===== src/rtl/drum_audio_fifo_writer.sv =====
// ---------------------------------------------------------------------------
// drum_audio_fifo_writer
//
// Takes one signed drum sample per valid/ready handshake and pushes it into
// the audio core through the bus-master bridge. For each sample it:
//   1. reads the FIFO-space register (AUDIO_BASE+4), retrying while either
//      the left or the right write space is zero,
//   2. writes the left-justified sample to the left data register (+8),
//   3. writes the same word to the right data register (+12).
// A bus request that sees no acknowledge within ACK_TIMEOUT cycles is
// abandoned. The sample is dropped and a sticky error flag is set.
//
// Ports:
//   clk, reset_n          clock, asynchronous active-low reset
//   sample_in/valid/ready signed sample input handshake
//   bus_*                 registered request side of the bus-master bridge;
//                         bus_ack/bus_read_data come back from the bridge
//   sample_count          number of samples written to both channels
//   timeout_err           sticky, set when any bus request times out
// ---------------------------------------------------------------------------
module drum_audio_fifo_writer #(
    parameter int          SAMPLE_W    = 18,
    parameter logic [15:0] AUDIO_BASE  = 16'h3040,
    parameter int          ACK_TIMEOUT = 255
) (
    input  logic                       clk,
    input  logic                       reset_n,
    input  logic signed [SAMPLE_W-1:0] sample_in,
    input  logic                       sample_valid,
    output logic                       sample_ready,
    output logic [15:0]                bus_address,
    output logic [3:0]                 bus_byte_enable,
    output logic                       bus_read,
    output logic                       bus_write,
    output logic [31:0]                bus_write_data,
    input  logic                       bus_ack,
    input  logic [31:0]                bus_read_data,
    output logic [31:0]                sample_count,
    output logic                       timeout_err
);

    typedef enum logic [2:0] {
        IDLE,
        RD_SPACE,
        RD_CHECK,
        GAP,
        WR_LEFT,
        GAP_W,
        WR_RIGHT
    } state_t;

    state_t                     state;
    logic signed [SAMPLE_W-1:0] sample_q;
    logic                       space_ok;
    logic [31:0]                wait_cnt;
    logic                       wait_expired;

    // Sign-extend to 32 bits, then shift so the sample MSB lands in bit 31
    // and the unused LSBs are zero.
    function automatic logic [31:0] left_justify(input logic signed [SAMPLE_W-1:0] s);
        logic signed [31:0] ext;
        ext = 32'(s);
        return ext << (32 - SAMPLE_W);
    endfunction

    assign sample_ready = (state == IDLE);

    // The cycle now ending is the ACK_TIMEOUT-th without an acknowledge.
    assign wait_expired = (wait_cnt == 32'(ACK_TIMEOUT - 1));

    always_ff @(posedge clk or negedge reset_n) begin
        if (!reset_n) begin
            state           <= IDLE;
            sample_q        <= '0;
            space_ok        <= 1'b0;
            wait_cnt        <= '0;
            bus_address     <= '0;
            bus_byte_enable <= '0;
            bus_read        <= 1'b0;
            bus_write       <= 1'b0;
            bus_write_data  <= '0;
            sample_count    <= '0;
            timeout_err     <= 1'b0;
        end else begin
            case (state)
                IDLE: begin
                    if (sample_valid) begin
                        sample_q        <= sample_in;
                        bus_read        <= 1'b1;
                        bus_address     <= AUDIO_BASE + 16'd4;
                        bus_byte_enable <= 4'hF;
                        wait_cnt        <= '0;
                        state           <= RD_SPACE;
                    end
                end

                RD_SPACE: begin
                    if (bus_ack) begin
                        bus_read        <= 1'b0;
                        bus_byte_enable <= 4'h0;
                        // Both left and right write-space fields must be non-zero.
                        space_ok        <= (bus_read_data[31:24] != 8'd0) &&
                                           (bus_read_data[23:16] != 8'd0);
                        state           <= RD_CHECK;
                    end else if (wait_expired) begin
                        bus_read        <= 1'b0;
                        bus_byte_enable <= 4'h0;
                        timeout_err     <= 1'b1;
                        state           <= IDLE;
                    end else begin
                        wait_cnt <= wait_cnt + 32'd1;
                    end
                end

                // Request lines are already low here, so the next request is
                // separated from the read by at least this cycle.
                RD_CHECK: begin
                    if (space_ok) begin
                        bus_write       <= 1'b1;
                        bus_address     <= AUDIO_BASE + 16'd8;
                        bus_write_data  <= left_justify(sample_q);
                        bus_byte_enable <= 4'hF;
                        wait_cnt        <= '0;
                        state           <= WR_LEFT;
                    end else begin
                        state <= GAP;
                    end
                end

                GAP: begin
                    bus_read        <= 1'b1;
                    bus_address     <= AUDIO_BASE + 16'd4;
                    bus_byte_enable <= 4'hF;
                    wait_cnt        <= '0;
                    state           <= RD_SPACE;
                end

                WR_LEFT: begin
                    if (bus_ack) begin
                        bus_write       <= 1'b0;
                        bus_byte_enable <= 4'h0;
                        state           <= GAP_W;
                    end else if (wait_expired) begin
                        bus_write       <= 1'b0;
                        bus_byte_enable <= 4'h0;
                        timeout_err     <= 1'b1;
                        state           <= IDLE;
                    end else begin
                        wait_cnt <= wait_cnt + 32'd1;
                    end
                end

                // Write data is unchanged; only the address moves to the right channel.
                GAP_W: begin
                    bus_write       <= 1'b1;
                    bus_address     <= AUDIO_BASE + 16'd12;
                    bus_byte_enable <= 4'hF;
                    wait_cnt        <= '0;
                    state           <= WR_RIGHT;
                end

                WR_RIGHT: begin
                    if (bus_ack) begin
                        bus_write       <= 1'b0;
                        bus_byte_enable <= 4'h0;
                        sample_count    <= sample_count + 32'd1;
                        state           <= IDLE;
                    end else if (wait_expired) begin
                        bus_write       <= 1'b0;
                        bus_byte_enable <= 4'h0;
                        timeout_err     <= 1'b1;
                        state           <= IDLE;
                    end else begin
                        wait_cnt <= wait_cnt + 32'd1;
                    end
                end

                default: begin
                    bus_read        <= 1'b0;
                    bus_write       <= 1'b0;
                    bus_byte_enable <= 4'h0;
                    state           <= IDLE;
                end
            endcase
        end
    end

endmodule

===== config.mk =====
export PLATFORM = asap7
export DESIGN_NAME = drum_audio_fifo_writer
export DESIGN_NICKNAME = d
export VERILOG_FILES = /design/src/rtl/drum_audio_fifo_writer.sv
export SDC_FILE = /design/constraint.sdc
export NUM_CORES = 1
export LEC_CHECK = 0
export ABC_AREA = 1
export BUFFER_PORTS_ARGS = -buffer_cell BUFx2_ASAP7_75t_R
export CAP_MARGIN = 20
export CELL_PAD_IN_SITES_DETAIL_PLACEMENT = 2
export CELL_PAD_IN_SITES_GLOBAL_PLACEMENT = 2
export CORE_MARGIN = 3
export CORE_UTILIZATION = 37
export CORNER = TC
export DETAILED_ROUTE_END_ITERATION = 12
export GPL_TIMING_DRIVEN = 0
export PLACE_DENSITY_LB_ADDON = 0.12
export SYNTH_ARGS = -nofsm -noshare
export SYNTH_HDL_FRONTEND = slang
export SYNTH_SLANG_ARGS = --single-unit

===== constraint.sdc =====
# times in ps, capacitances in fF
create_clock -name clk -period 380 [get_ports clk]
set_input_delay 0 -clock clk [delete_from_list [all_inputs] [get_ports clk]]
set_output_delay 0 -clock clk [all_outputs]
set_load 3 [all_outputs]

===== asap7_excerpts/config.mk =====
# Some lines of asap7/config.mk
# A value set with ?= is a default, which the design's own settings replace.
export DONT_USE_CELLS          = *x1p*_ASAP7* *xp*_ASAP7*
export DONT_USE_CELLS          += SDF* ICG*
export PLACE_DENSITY ?= 0.60
export MIN_ROUTING_LAYER       ?= M2
export MIN_CLK_ROUTING_LAYER   ?= M4
export MAX_ROUTING_LAYER       ?= M7

===== asap7_excerpts/tech.lef =====
# Some lines of asap7/lef/asap7_tech_1x_201209.lef
LAYER M2
  TYPE ROUTING ;
  DIRECTION HORIZONTAL ;
  WIDTH 0.018 ;
  PITCH 0.045 0.036 ;
END M2
LAYER M3
  TYPE ROUTING ;
  DIRECTION VERTICAL ;
  PITCH 0.036 ;
  WIDTH 0.018 ;
END M3
LAYER M4
  TYPE ROUTING ;
  DIRECTION HORIZONTAL ;
  PITCH 0.048 ;
  WIDTH 0.024 ;
END M4
LAYER M5
  TYPE ROUTING ;
  DIRECTION VERTICAL ;
  PITCH 0.048 ;
  WIDTH 0.024 ;
END M5
LAYER M6
  TYPE ROUTING ;
  DIRECTION HORIZONTAL ;
  PITCH 0.064 ;
  WIDTH 0.032 ;
END M6
LAYER M7
  TYPE ROUTING ;
  DIRECTION VERTICAL ;
  PITCH 0.064 ;
  WIDTH 0.032 ;
  TYPE ROUTING ;
  DIRECTION VERTICAL ;
END M7
# Some lines of asap7/lef/asap7sc7p5t_28_R_1x_220121a.lef
SITE asap7sc7p5t
  CLASS CORE ;
  SIZE 0.054 BY 0.270 ;
END asap7sc7p5t

===== asap7_excerpts/setRC.tcl =====
# Some lines of asap7/setRC.tcl
# kohm/um and fF/um, for estimates until the routed wires are extracted.
set_layer_rc -layer M2 -resistance 4.62311E-02 -capacitance 1.84542E-01
set_layer_rc -layer M3 -resistance 3.63251E-02 -capacitance 1.53955E-01
set_layer_rc -layer M4 -resistance 2.03083E-02 -capacitance 1.89434E-01
set_layer_rc -layer M5 -resistance 1.93005E-02 -capacitance 1.71593E-01
set_layer_rc -layer M6 -resistance 1.18619E-02 -capacitance 1.76146E-01
set_layer_rc -layer M7 -resistance 1.25311E-02 -capacitance 1.47030E-01
set_wire_rc -signal -resistance 3.23151E-02 -capacitance 1.73323E-01
set_wire_rc -clock -resistance 5.13971E-02 -capacitance 1.44549E-01

===== asap7_excerpts/cells.lib =====
/* Parts of the Liberty data used for synthesis and timing (excerpt, values as in the source).
   Cells: for some kinds of gate, the type with the most instances after synthesis. Some cells of
   the worst setup path after layout are included. Delay tables are given for some arcs of that
   path. Further tables are examples, with their first few index points only. Units and nominal
   conditions, the same in each file, are given once. Other cells, attributes and tables are
   omitted. */
/* asap7/lib/NLDM/asap7sc7p5t_INVBUF_RVT_TT_nldm_220122.lib.gz */
library (asap7sc7p5t_INVBUF_RVT_TT_nldm_211120) {
  delay_model : table_lookup;
  capacitive_load_unit (1,ff);
  leakage_power_unit : "1pW";
  time_unit : "1ps";
  voltage_unit : "1V";
  nom_temperature : 25;
  nom_voltage : 0.7;
  operating_conditions (PVT_0P7V_25C) {
    process : 1;
    temperature : 25;
    voltage : 0.7;
  }
  lu_table_template (delay_template_7x7_x1) {
    variable_1 : input_net_transition;
    variable_2 : total_output_net_capacitance;
  }
  cell (BUFx4f_ASAP7_75t_R) {
    area : 0.11664;
    pin (Y) {
      direction : output;
      function : "A";
      timing () {
        related_pin : "A";
        timing_sense : positive_unate;
        timing_type : combinational;
        cell_fall (delay_template_7x7_x1) {
          index_1 ("5, 10, 20, 40, 80, 160, 320");
          index_2 ("2.88, 5.76, 11.52, 23.04, 46.08, 92.16, 184.32");
          values ( \
            "17.5583, 20.5875, 25.786, 35.4786, 54.4053, 92.0389, 167.31", \
            "19.3682, 22.2991, 27.5197, 37.2111, 56.1482, 93.8248, 169.025", \
            "22.941, 25.9408, 31.1485, 40.7929, 59.7147, 97.3682, 172.606", \
            "29.1482, 32.2832, 37.5894, 47.3104, 66.2207, 103.872, 179.093", \
            "37.6572, 41.0096, 46.4767, 56.3074, 75.2479, 112.885, 188.077", \
            "49.3272, 53.0293, 58.8719, 68.9032, 87.8997, 125.603, 200.791", \
            "65.1714, 69.4228, 75.8664, 86.4103, 105.288, 142.726, 217.684" \
          );
        }
      }
    }
    pin (A) {
      direction : input;
      capacitance : 1.00419;
    }
  }
  cell (INVx1_ASAP7_75t_R) {
    area : 0.04374;
    leakage_power () {
      value : 51.1588;
    }
    pin (Y) {
      direction : output;
      function : "!A";
    }
    pin (A) {
      direction : input;
      capacitance : 0.619928;
    }
  }
}
/* asap7/lib/NLDM/asap7sc7p5t_OA_RVT_TT_nldm_211120.lib.gz */
library (asap7sc7p5t_OA_RVT_TT_nldm_211120) {
  lu_table_template (delay_template_7x7_x1) {
    variable_1 : input_net_transition;
    variable_2 : total_output_net_capacitance;
  }
  cell (OAI21x1_ASAP7_75t_R) {
    area : 0.11664;
    pin (Y) {
      direction : output;
      function : "(!A1 * !A2) + (!B)";
      timing () {
        related_pin : "A1";
        timing_sense : negative_unate;
        timing_type : combinational;
        cell_rise (delay_template_7x7_x1) {
          index_1 ("5, 10, 20, 40, 80, 160, 320");
          index_2 ("0.72, 1.44, 2.88, 5.76, 11.52, 23.04, 46.08");
          values ( \
            "10.3316, 13.1814, 18.8372, 30.0249, 52.3277, 96.8692, 185.869", \
            "11.8486, 14.727, 20.4185, 31.5702, 53.9106, 98.4307, 187.404", \
            "14.9952, 18.023, 23.7343, 34.8714, 57.1136, 101.681, 190.586", \
            "19.4931, 23.4895, 30.292, 41.7025, 63.7443, 108.134, 197.146", \
            "25.6414, 30.8957, 39.9554, 54.438, 77.4349, 121.961, 210.727", \
            "34.0132, 41.0289, 53.0984, 72.1754, 102.44, 149.52, 238.686", \
            "46.4748, 55.475, 71.1027, 96.6761, 136.315, 198.535, 293.891" \
          );
        }
      }
    }
    pin (A1) {
      direction : input;
      capacitance : 1.1124;
    }
    pin (A2) {
      direction : input;
      capacitance : 0.952497;
    }
    pin (B) {
      direction : input;
      capacitance : 1.25069;
    }
  }
}
/* asap7/lib/NLDM/asap7sc7p5t_SEQ_RVT_TT_nldm_220123.lib */
library (asap7sc7p5t_SEQ_RVT_TT_nldm_220123) {
  power_lut_template (passive_power_template_7x1) {
    variable_1 : input_transition_time;
  }
  cell (DFFASRHQNx1_ASAP7_75t_R) {
    area : 0.37908;
    leakage_power () {
      value : 288.555;
    }
    pin (QN) {
      direction : output;
      function : "IQN";
    }
    pin (CLK) {
      direction : input;
      capacitance : 0.462899;
      internal_power () {
        when : "(!D * !RESETN * !SETN * !QN)";
        rise_power (passive_power_template_7x1) {
          index_1 ("5, 10, 20");
          values ( \
            "0.267014, 0.264108, 0.259228" \
          );
        }
      }
    }
    pin (D) {
      direction : input;
      capacitance : 0.561679;
    }
    pin (RESETN) {
      direction : input;
      capacitance : 0.73979;
    }
    pin (SETN) {
      direction : input;
      capacitance : 1.07945;
    }
    ff (IQN,IQNN) {
      clear : "!SETN";
      clocked_on : "CLK";
      next_state : "!D";
      preset : "!RESETN";
    }
  }
}
/* asap7/lib/NLDM/asap7sc7p5t_SIMPLE_RVT_TT_nldm_211120.lib.gz */
library (asap7sc7p5t_SIMPLE_RVT_TT_nldm_211120) {
  lu_table_template (delay_template_7x7_x1) {
    variable_1 : input_net_transition;
    variable_2 : total_output_net_capacitance;
  }
  cell (NAND2x1_ASAP7_75t_R) {
    area : 0.08748;
    leakage_power () {
      value : 91.2355;
    }
    pin (Y) {
      direction : output;
      function : "(!A) + (!B)";
    }
    pin (A) {
      direction : input;
      capacitance : 0.990183;
    }
    pin (B) {
      direction : input;
      capacitance : 0.990331;
    }
  }
  cell (NAND2x2_ASAP7_75t_R) {
    area : 0.1458;
    pin (Y) {
      direction : output;
      function : "(!A) + (!B)";
      timing () {
        related_pin : "A";
        timing_sense : negative_unate;
        timing_type : combinational;
        cell_rise (delay_template_7x7_x1) {
          index_1 ("5, 10, 20, 40, 80, 160, 320");
          index_2 ("1.44, 2.88, 5.76, 11.52, 23.04, 46.08, 92.16");
          values ( \
            "10.308, 13.3441, 19.0595, 30.568, 53.4593, 99.1586, 190.513", \
            "12.0015, 14.9962, 20.89, 32.3737, 55.2773, 100.898, 192.259", \
            "15.6461, 18.69, 24.5359, 36.0475, 58.9927, 104.532, 195.885", \
            "21.1904, 25.2834, 32.0861, 43.7188, 66.3631, 112.205, 203.298", \
            "28.903, 34.6813, 43.8463, 58.3173, 81.7271, 126.992, 217.873", \
            "40.2223, 47.9293, 60.3941, 80.5302, 110.895, 157.637, 248.58", \
            "56.9282, 67.1518, 84.3181, 111.403, 153.341, 214.891, 310.729" \
          );
        }
      }
    }
    pin (A) {
      direction : input;
      capacitance : 1.92205;
    }
    pin (B) {
      direction : input;
      capacitance : 2.03952;
    }
  }
}

Word-level counts from Yosys, hierarchy flattened. Index checks and enable logic that the tools add are counted.

Muxes and demuxes: 26. Reduce and logical (&&, ||, !) cells: 21. Shifts and indexed selects: 0. Bitwise gates (word level): 3. Equal/unequal tests: 14. Divide/modulo/power cells: 0. $add $sub $neg: 2. Order comparisons: 0. $mul: 0.

Operator list (number): two-way mux 32 bit (4); case mux 32 bit (4 select lines) (1); adder 32 x 1 -> 32 bit (second input constant) (2); case mux 16 bit (4 select lines) (1); == test 32 x 8 -> 1 bit (second input constant) (1); two-way mux 16 bit (2); case mux 3 bit (7 select lines) (1); two-way mux 3 bit (6); two-way mux 4 bit (4); case mux 4 bit (4 select lines) (1); nonzero test 8 bit (2); AND reduction 3 bit (5); == test 3 bit (second input constant) (3); != test 2 bit (second input constant) (4); case mux 1 bit (4 select lines) (2); AND reduction 2 bit (4); nonzero test 4 bit (2); == test 3 x 2 -> 1 bit (second input constant) (2); != test 3 x 1 -> 1 bit (second input constant) (2); OR reduction 3 bit (2); AND reduction 5 bit (1); two-way mux 1 bit (4); OR reduction 2 bit (2); OR reduction 4 bit (1); 5 further kinds (7).

Input port bits: 54. Memory bits (writable): 0. Memories kept: 0. Register bits after elaboration: 127. Logic and storage cells: 77. Output and inout bits: 88. Memory bits (read-only): 0. Latch bits: 0.

Logic depth before layout (Yosys ltp).
Depth after elaboration: 4. Mapped depth: 12. Mapped depth without buffers: 10.

Least setup slack after synthesis. OpenSTA, ideal clock, no wires.

Kind: reg-to-reg. From: register wait_cnt[6]. To: register wait_cnt[16]. Setup slack: 68.4 ps. Stages on the path, launching flop included: 9. Buffers on the path: 1. Setup time: 25.5 ps. Required time: 354.5 ps. Period minus slack after synthesis: 311.6 ps. Data arrival time: 286.1 ps. Cell sequence: DFFASRHQNx1 -> NOR2x1 -> NAND2x2 -> OR2x2 -> NOR2x1 -> AOI21x1 -> OAI21x1 -> BUFx4f -> OAI21x1.

Longest elaborated chain between the ends: 4. Elaborated cells on any way between the ends: 7. Those cells by class: add/sub: 1; eq/ne: 2; mux: 3; reduce/logical: 1.

RTL lines: from (decl) (line 55) `logic [31:0] wait_cnt;`; from (signal assigned) (line 111) `wait_cnt <= wait_cnt + 32'd1;`; from (signal assigned) (line 149) `wait_cnt <= wait_cnt + 32'd1;`; from (signal assigned) (line 174) `wait_cnt <= wait_cnt + 32'd1;`; adder 32 x 1 -> 32 bit (line 111, 149, 174); two-way mux 32 bit (line 105, 143, 168); two-way mux 32 bit (line 163) `if (bus_ack) begin`; case mux 32 bit (4 select lines) (line 85) `case (state)`.

Several ways; a longest one is shown, not always the timed one. The select of a mux whose other input is x is not followed. A chain may end at the register's enable or synchronous reset.

Worst setup path after layout.
From: register wait_cnt[6]. To: register wait_cnt[31].

The elaborated chain is that of the path after synthesis.

The excerpt's cells in the synthesized netlist.
Cells by type: NAND2x1 (number 122, area 10.673 µm²); DFFASRHQNx1 (number 111, area 42.078 µm²); INVx1 (number 104, area 4.549 µm²); OAI21x1 (number 42, area 4.899 µm²); NAND2x2 (number 14, area 2.041 µm²); BUFx4f (number 2, area 0.233 µm²); types not in the excerpt (28) (number 373, area 38.258 µm²); all cells (number 768, area 102.731 µm²).

Worst setup path after layout, arc by arc. With extracted wires. A load is pins plus wire; the timer also models wire resistance, so a delay can differ from the table's value at that load.

Kind: reg-to-reg. Launch clock arrival: 69.3 ps.

Arc by arc: DFFASRHQNx1 (pins CLK to QN, edges rise to rise, wire delay to the input 0.0 ps, slew at the input 34.0 ps, fanout 5, load 5.35 fF, arc delay 85.8 ps); NOR2x1 (pins A to Y, edges rise to fall, wire delay to the input 0.6 ps, slew at the input 61.8 ps, fanout 2, load 3.16 fF, arc delay 34.4 ps); NAND2x2 (pins A to Y, edges fall to rise, wire delay to the input 0.2 ps, slew at the input 37.5 ps, fanout 3, load 3.01 fF, arc delay 24.7 ps); OR2x2 (pins A to Y, edges rise to rise, wire delay to the input 0.2 ps, slew at the input 25.8 ps, fanout 1, load 1.06 fF, arc delay 24.7 ps); NOR2x1 (pins A to Y, edges rise to fall, wire delay to the input 0.1 ps, slew at the input 9.7 ps, fanout 1, load 1.00 fF, arc delay 11.3 ps); AOI21x1 (pins A2 to Y, edges fall to rise, wire delay to the input 0.1 ps, slew at the input 12.5 ps, fanout 7, load 7.80 fF, arc delay 39.2 ps); OAI21x1 (pins A2 to Y, edges rise to fall, wire delay to the input 1.6 ps, slew at the input 76.1 ps, fanout 6, load 8.53 fF, arc delay 46.2 ps); BUFx4f (pins A to Y, edges fall to fall, wire delay to the input 0.7 ps, slew at the input 67.0 ps, fanout 10, load 14.39 fF, arc delay 44.9 ps); OAI21x1 (pins A1 to Y, edges fall to rise, wire delay to the input 2.8 ps, slew at the input 33.4 ps, fanout 1, load 0.84 fF, arc delay 18.6 ps).

Data arrival time: 405.4 ps. Required time: 430.5 ps. Setup slack: 25.2 ps.

==> run_results.csv <==
group,metric,value,unit
die,fp.coreArea,269,um^2
synthesis,synth-seq-area-share,0.410,
cells_and_area,fin_area,129,um^2
setup_path,worstPathMaxFanout,10,
setup_path,cp_cell_sequence,"NOR2x1 > NAND2x2 > OR2x2 > NOR2x1 > AOI21x1 > OAI21x1 > BUFx4f > OAI21x1",
cells_and_area,area_delta_synth_final,25.2,%
setup_path,cp_slowest_stage_delay,86,ps
place,place_area,120,um^2
synthesis,ys_top_cells_by_area,"DFFASRHQNx1 (41%), NAND2x1 (10%), NOR2x1 (8.3%)",
pwr,ir_drop,4570,uV
grt,grt_max_degree,43,
timing,setup_viol,0,
synthesis,synth-main-ff-cell,"DFFASRHQNx1",
timing,post-route-period-util,0.934,
synthesis,yosysTopAreaCell,"DFFASRHQNx1",
job,cap_violations,0,
timing,totalNegativeSetupSlack,0,ps
die,io_pins,142,
setup_path,cp.arrival,405,ps
timing,max_freq,2820,MHz
timing,rsz0062_at_grt,"no",
cells_and_area,most-common-layout-cells,"BUFx2 (228), NAND2x1 (122), DFFASRHQNx1 (111), TIEHIx1 (111), INVx1 (104)",
cells_and_area,drive_gt1_frac,0.328,
die,start_util,0.381,
cts,clkLatencyLatePin,71,ps
detailed_routing,antenna_left,0,
die,die-area,514,um^2
cells_and_area,final_nets,1157,
synthesis,async_flop_share,1.00,
timing,slew_viol_final,0,
timing,clock_skew,6.99,ps
setup_path,crit_slowest_cell,"DFFASRHQNx1",
pwr,power.leakage,97.3,nW
cts,htreeDepth,3,
timing,period_minus_slack,355,ps
timing,relSlewSlack,0.521,
place,dp_slack,26.5,ps
grt,grt_first_pass_wirelength,4330,um
synthesis,syn_area_per_cell,0.134,um^2
detailed_routing,routed_wl,2850,um
synthesis,ys_warn_count,1,
setup_path,critPathKind,"register to register",
setup_path,worst-path-buf-inv,1,
grt,grt_pass1_vias,7580,
cts,path_clk_slew,35,ps
synthesis,syn_area,103,um^2
cts,clock-sinks,111,
setup_path,worstSetupStartpointType,"register",
place,place_congestion,0.533,
timing,worstMarginPinSlew,153,ps
detailed_routing,via_per_inst,6.06,
cts,clockBufferDepth,2,
grt,grt.overflow.total,0,
detailed_routing,vias,7438,
cts,cts-root-buf,"BUFx4",
setup_path,r2r_start,"wait_cnt[6]",
cells_and_area,final_util,0.477,
worst_hold_path,hold_path_class,"input port to asynchronous set/reset pin",
setup_path,crit_start,"wait_cnt[6]",
pwr,power_density,10900,nW/um^2
cts,cts_tree,"done",
synthesis,yosysUniqueCellTypes,34,
detailed_routing,wl_per_cell,2.32,um
cells_and_area,final_common_cell,"BUFx2",
timing,hold_viol_final,0,
outcome,status,"finished clean",
setup_path,crit_family,"compound AO/OA/AOI/OAI gates",
die,die_y,22.7,um
synthesis,synth_top_area_frac,0.410,
detailed_routing,drtIter0Drc,101,
synthesis,netlist_instances,768,
setup_path,crit_path_end_kind,"register",
cts,cts-resized-gates,0,
place,io_buffers,100,
die,rows,60,
place,dp_hpwl,2100,um
detailed_routing,drtPass1Iterations,4,
cells_and_area,diodes,0,
setup_path,required,431,ps
synthesis,synth_seq_cells,111,
grt,grt_use_total,0.0673,
cts,numCtsBuffers,9,
detailed_routing,drc,0,
setup_path,r2r_setup_slack,25,ps
timing,worst_slack,25.2,ps
die,die_x,22.7,um
## per-layer routing
layer / global-route usage / up-vias / share of wire / routed length, um
M1: - / 2897 / - / -
M2: 0.136 / 4204 / 0.38 / 1080
M3: 0.139 / 247 / 0.49 / 1410
M4: 0.0285 / 90 / 0.080 / 227
M5: 0.0237 / 0 / 0.049 / 139
M6: 0 / 0 / 0 / 0
M7: 0 / - / 0 / 0
## synth_stat cells (2+ instances only)
| cell type | n |
|---|---|
| AND2x2 | 22 |
| AND3x1 | 25 |
| INVx2 | 3 |
| AOI21x1 | 17 |
| NAND2x1 | 122 |
| XOR2x2 | 26 |
| NOR3x1 | 9 |
| INVx1 | 104 |
| OR4x1 | 3 |
| OR2x2 | 4 |
| BUFx6f | 5 |
| OR3x1 | 18 |
| NOR2x2 | 6 |
| BUFx4f | 2 |
| BUFx2 | 41 |
| DFFASRHQNx1 | 111 |
| OA21x2 | 25 |
| XNOR2x2 | 2 |
| NAND2x2 | 14 |
| BUFx3 | 3 |
| AO21x1 | 29 |
| NOR2x1 | 97 |
| AND4x1 | 10 |
| OAI21x1 | 42 |
| NAND3x1 | 17 |
| OR5x1 | 3 |
## through the flow
| step | std cells | total power [mW] | hold WS (ps) |
|---|---|---|---|
| after floorplan | 902 | 1.00 | -21.2 |
| after global placement | 1122 | 1.16 | 27.4 |
| after detailed placement | 1124 | 1.16 | 20.6 |
| after CTS | 1227 | 1.40 | 0.788 |
| after global routing | 1227 | 1.46 | 1.42 |
| final | 1227 | 1.40 | 2.23 |
## final timing paths
check | to | cells past startpoint
min reg2reg | timeout_err | 1
max in group asynchronous | sample_count[18] | 7
min | sample_q[1] | 6
max reg2reg | wait_cnt[31] | 8
max | wait_cnt[31] | 8
min in group clk | sample_q[13] | 6
## tightest hold or removal path, delay by kind of cell
family,cells,cell delay [ps]
buf+inv,6,106
## where the power goes
group	internal (mW)	switching, mW	leakage (nW)
combinational	0.302	0.459	76.6
clock	0.0645	0.131	2.18
sequential	0.386	0.0526	18.6
total	0.753	0.643	97.3
## registers in the layout, indices dropped and copies added (netlist names)
| register | count |
|---|---|
| bus_read | 1 |
| bus_address | 3 |
| sample_q | 18 |
| timeout_err | 1 |
| wait_cnt | 32 |
| state | 3 |
| space_ok | 1 |
| sample_count | 32 |
| bus_write_data | 18 |
| bus_byte_enable | 1 |
| bus_write | 1 |
## what timing repair did
action                     in CTS  in global routing
hold buffers                   88                  0
hold endpoints to repair       68                  0
setup endpoints to repair       0                  0
setup buffers                   0                  0
## cell type report
class	count	area (um^2)
sequential	111	42.1
timing repair buffer	190	14.6
multi-input combinational	495	51.3
inverter	108	4.80
clock inverter	5	0.773
fill	1880	141
tap	120	3.50
clock buffer	10	1.12
tie	136	5.95
buffer	52	4.48
## kinds of logic after synthesis
group / count (synthesis) / share of synthesized area
compound gates: 114 / 0.118
xor+xnor: 28 / 0.0437
buf+inv: 160 / 0.0903
flops: 111 / 0.410
other cells: 2 / 0.000852
simple gates: 353 / 0.338
(Power assumes the default switching activity.)
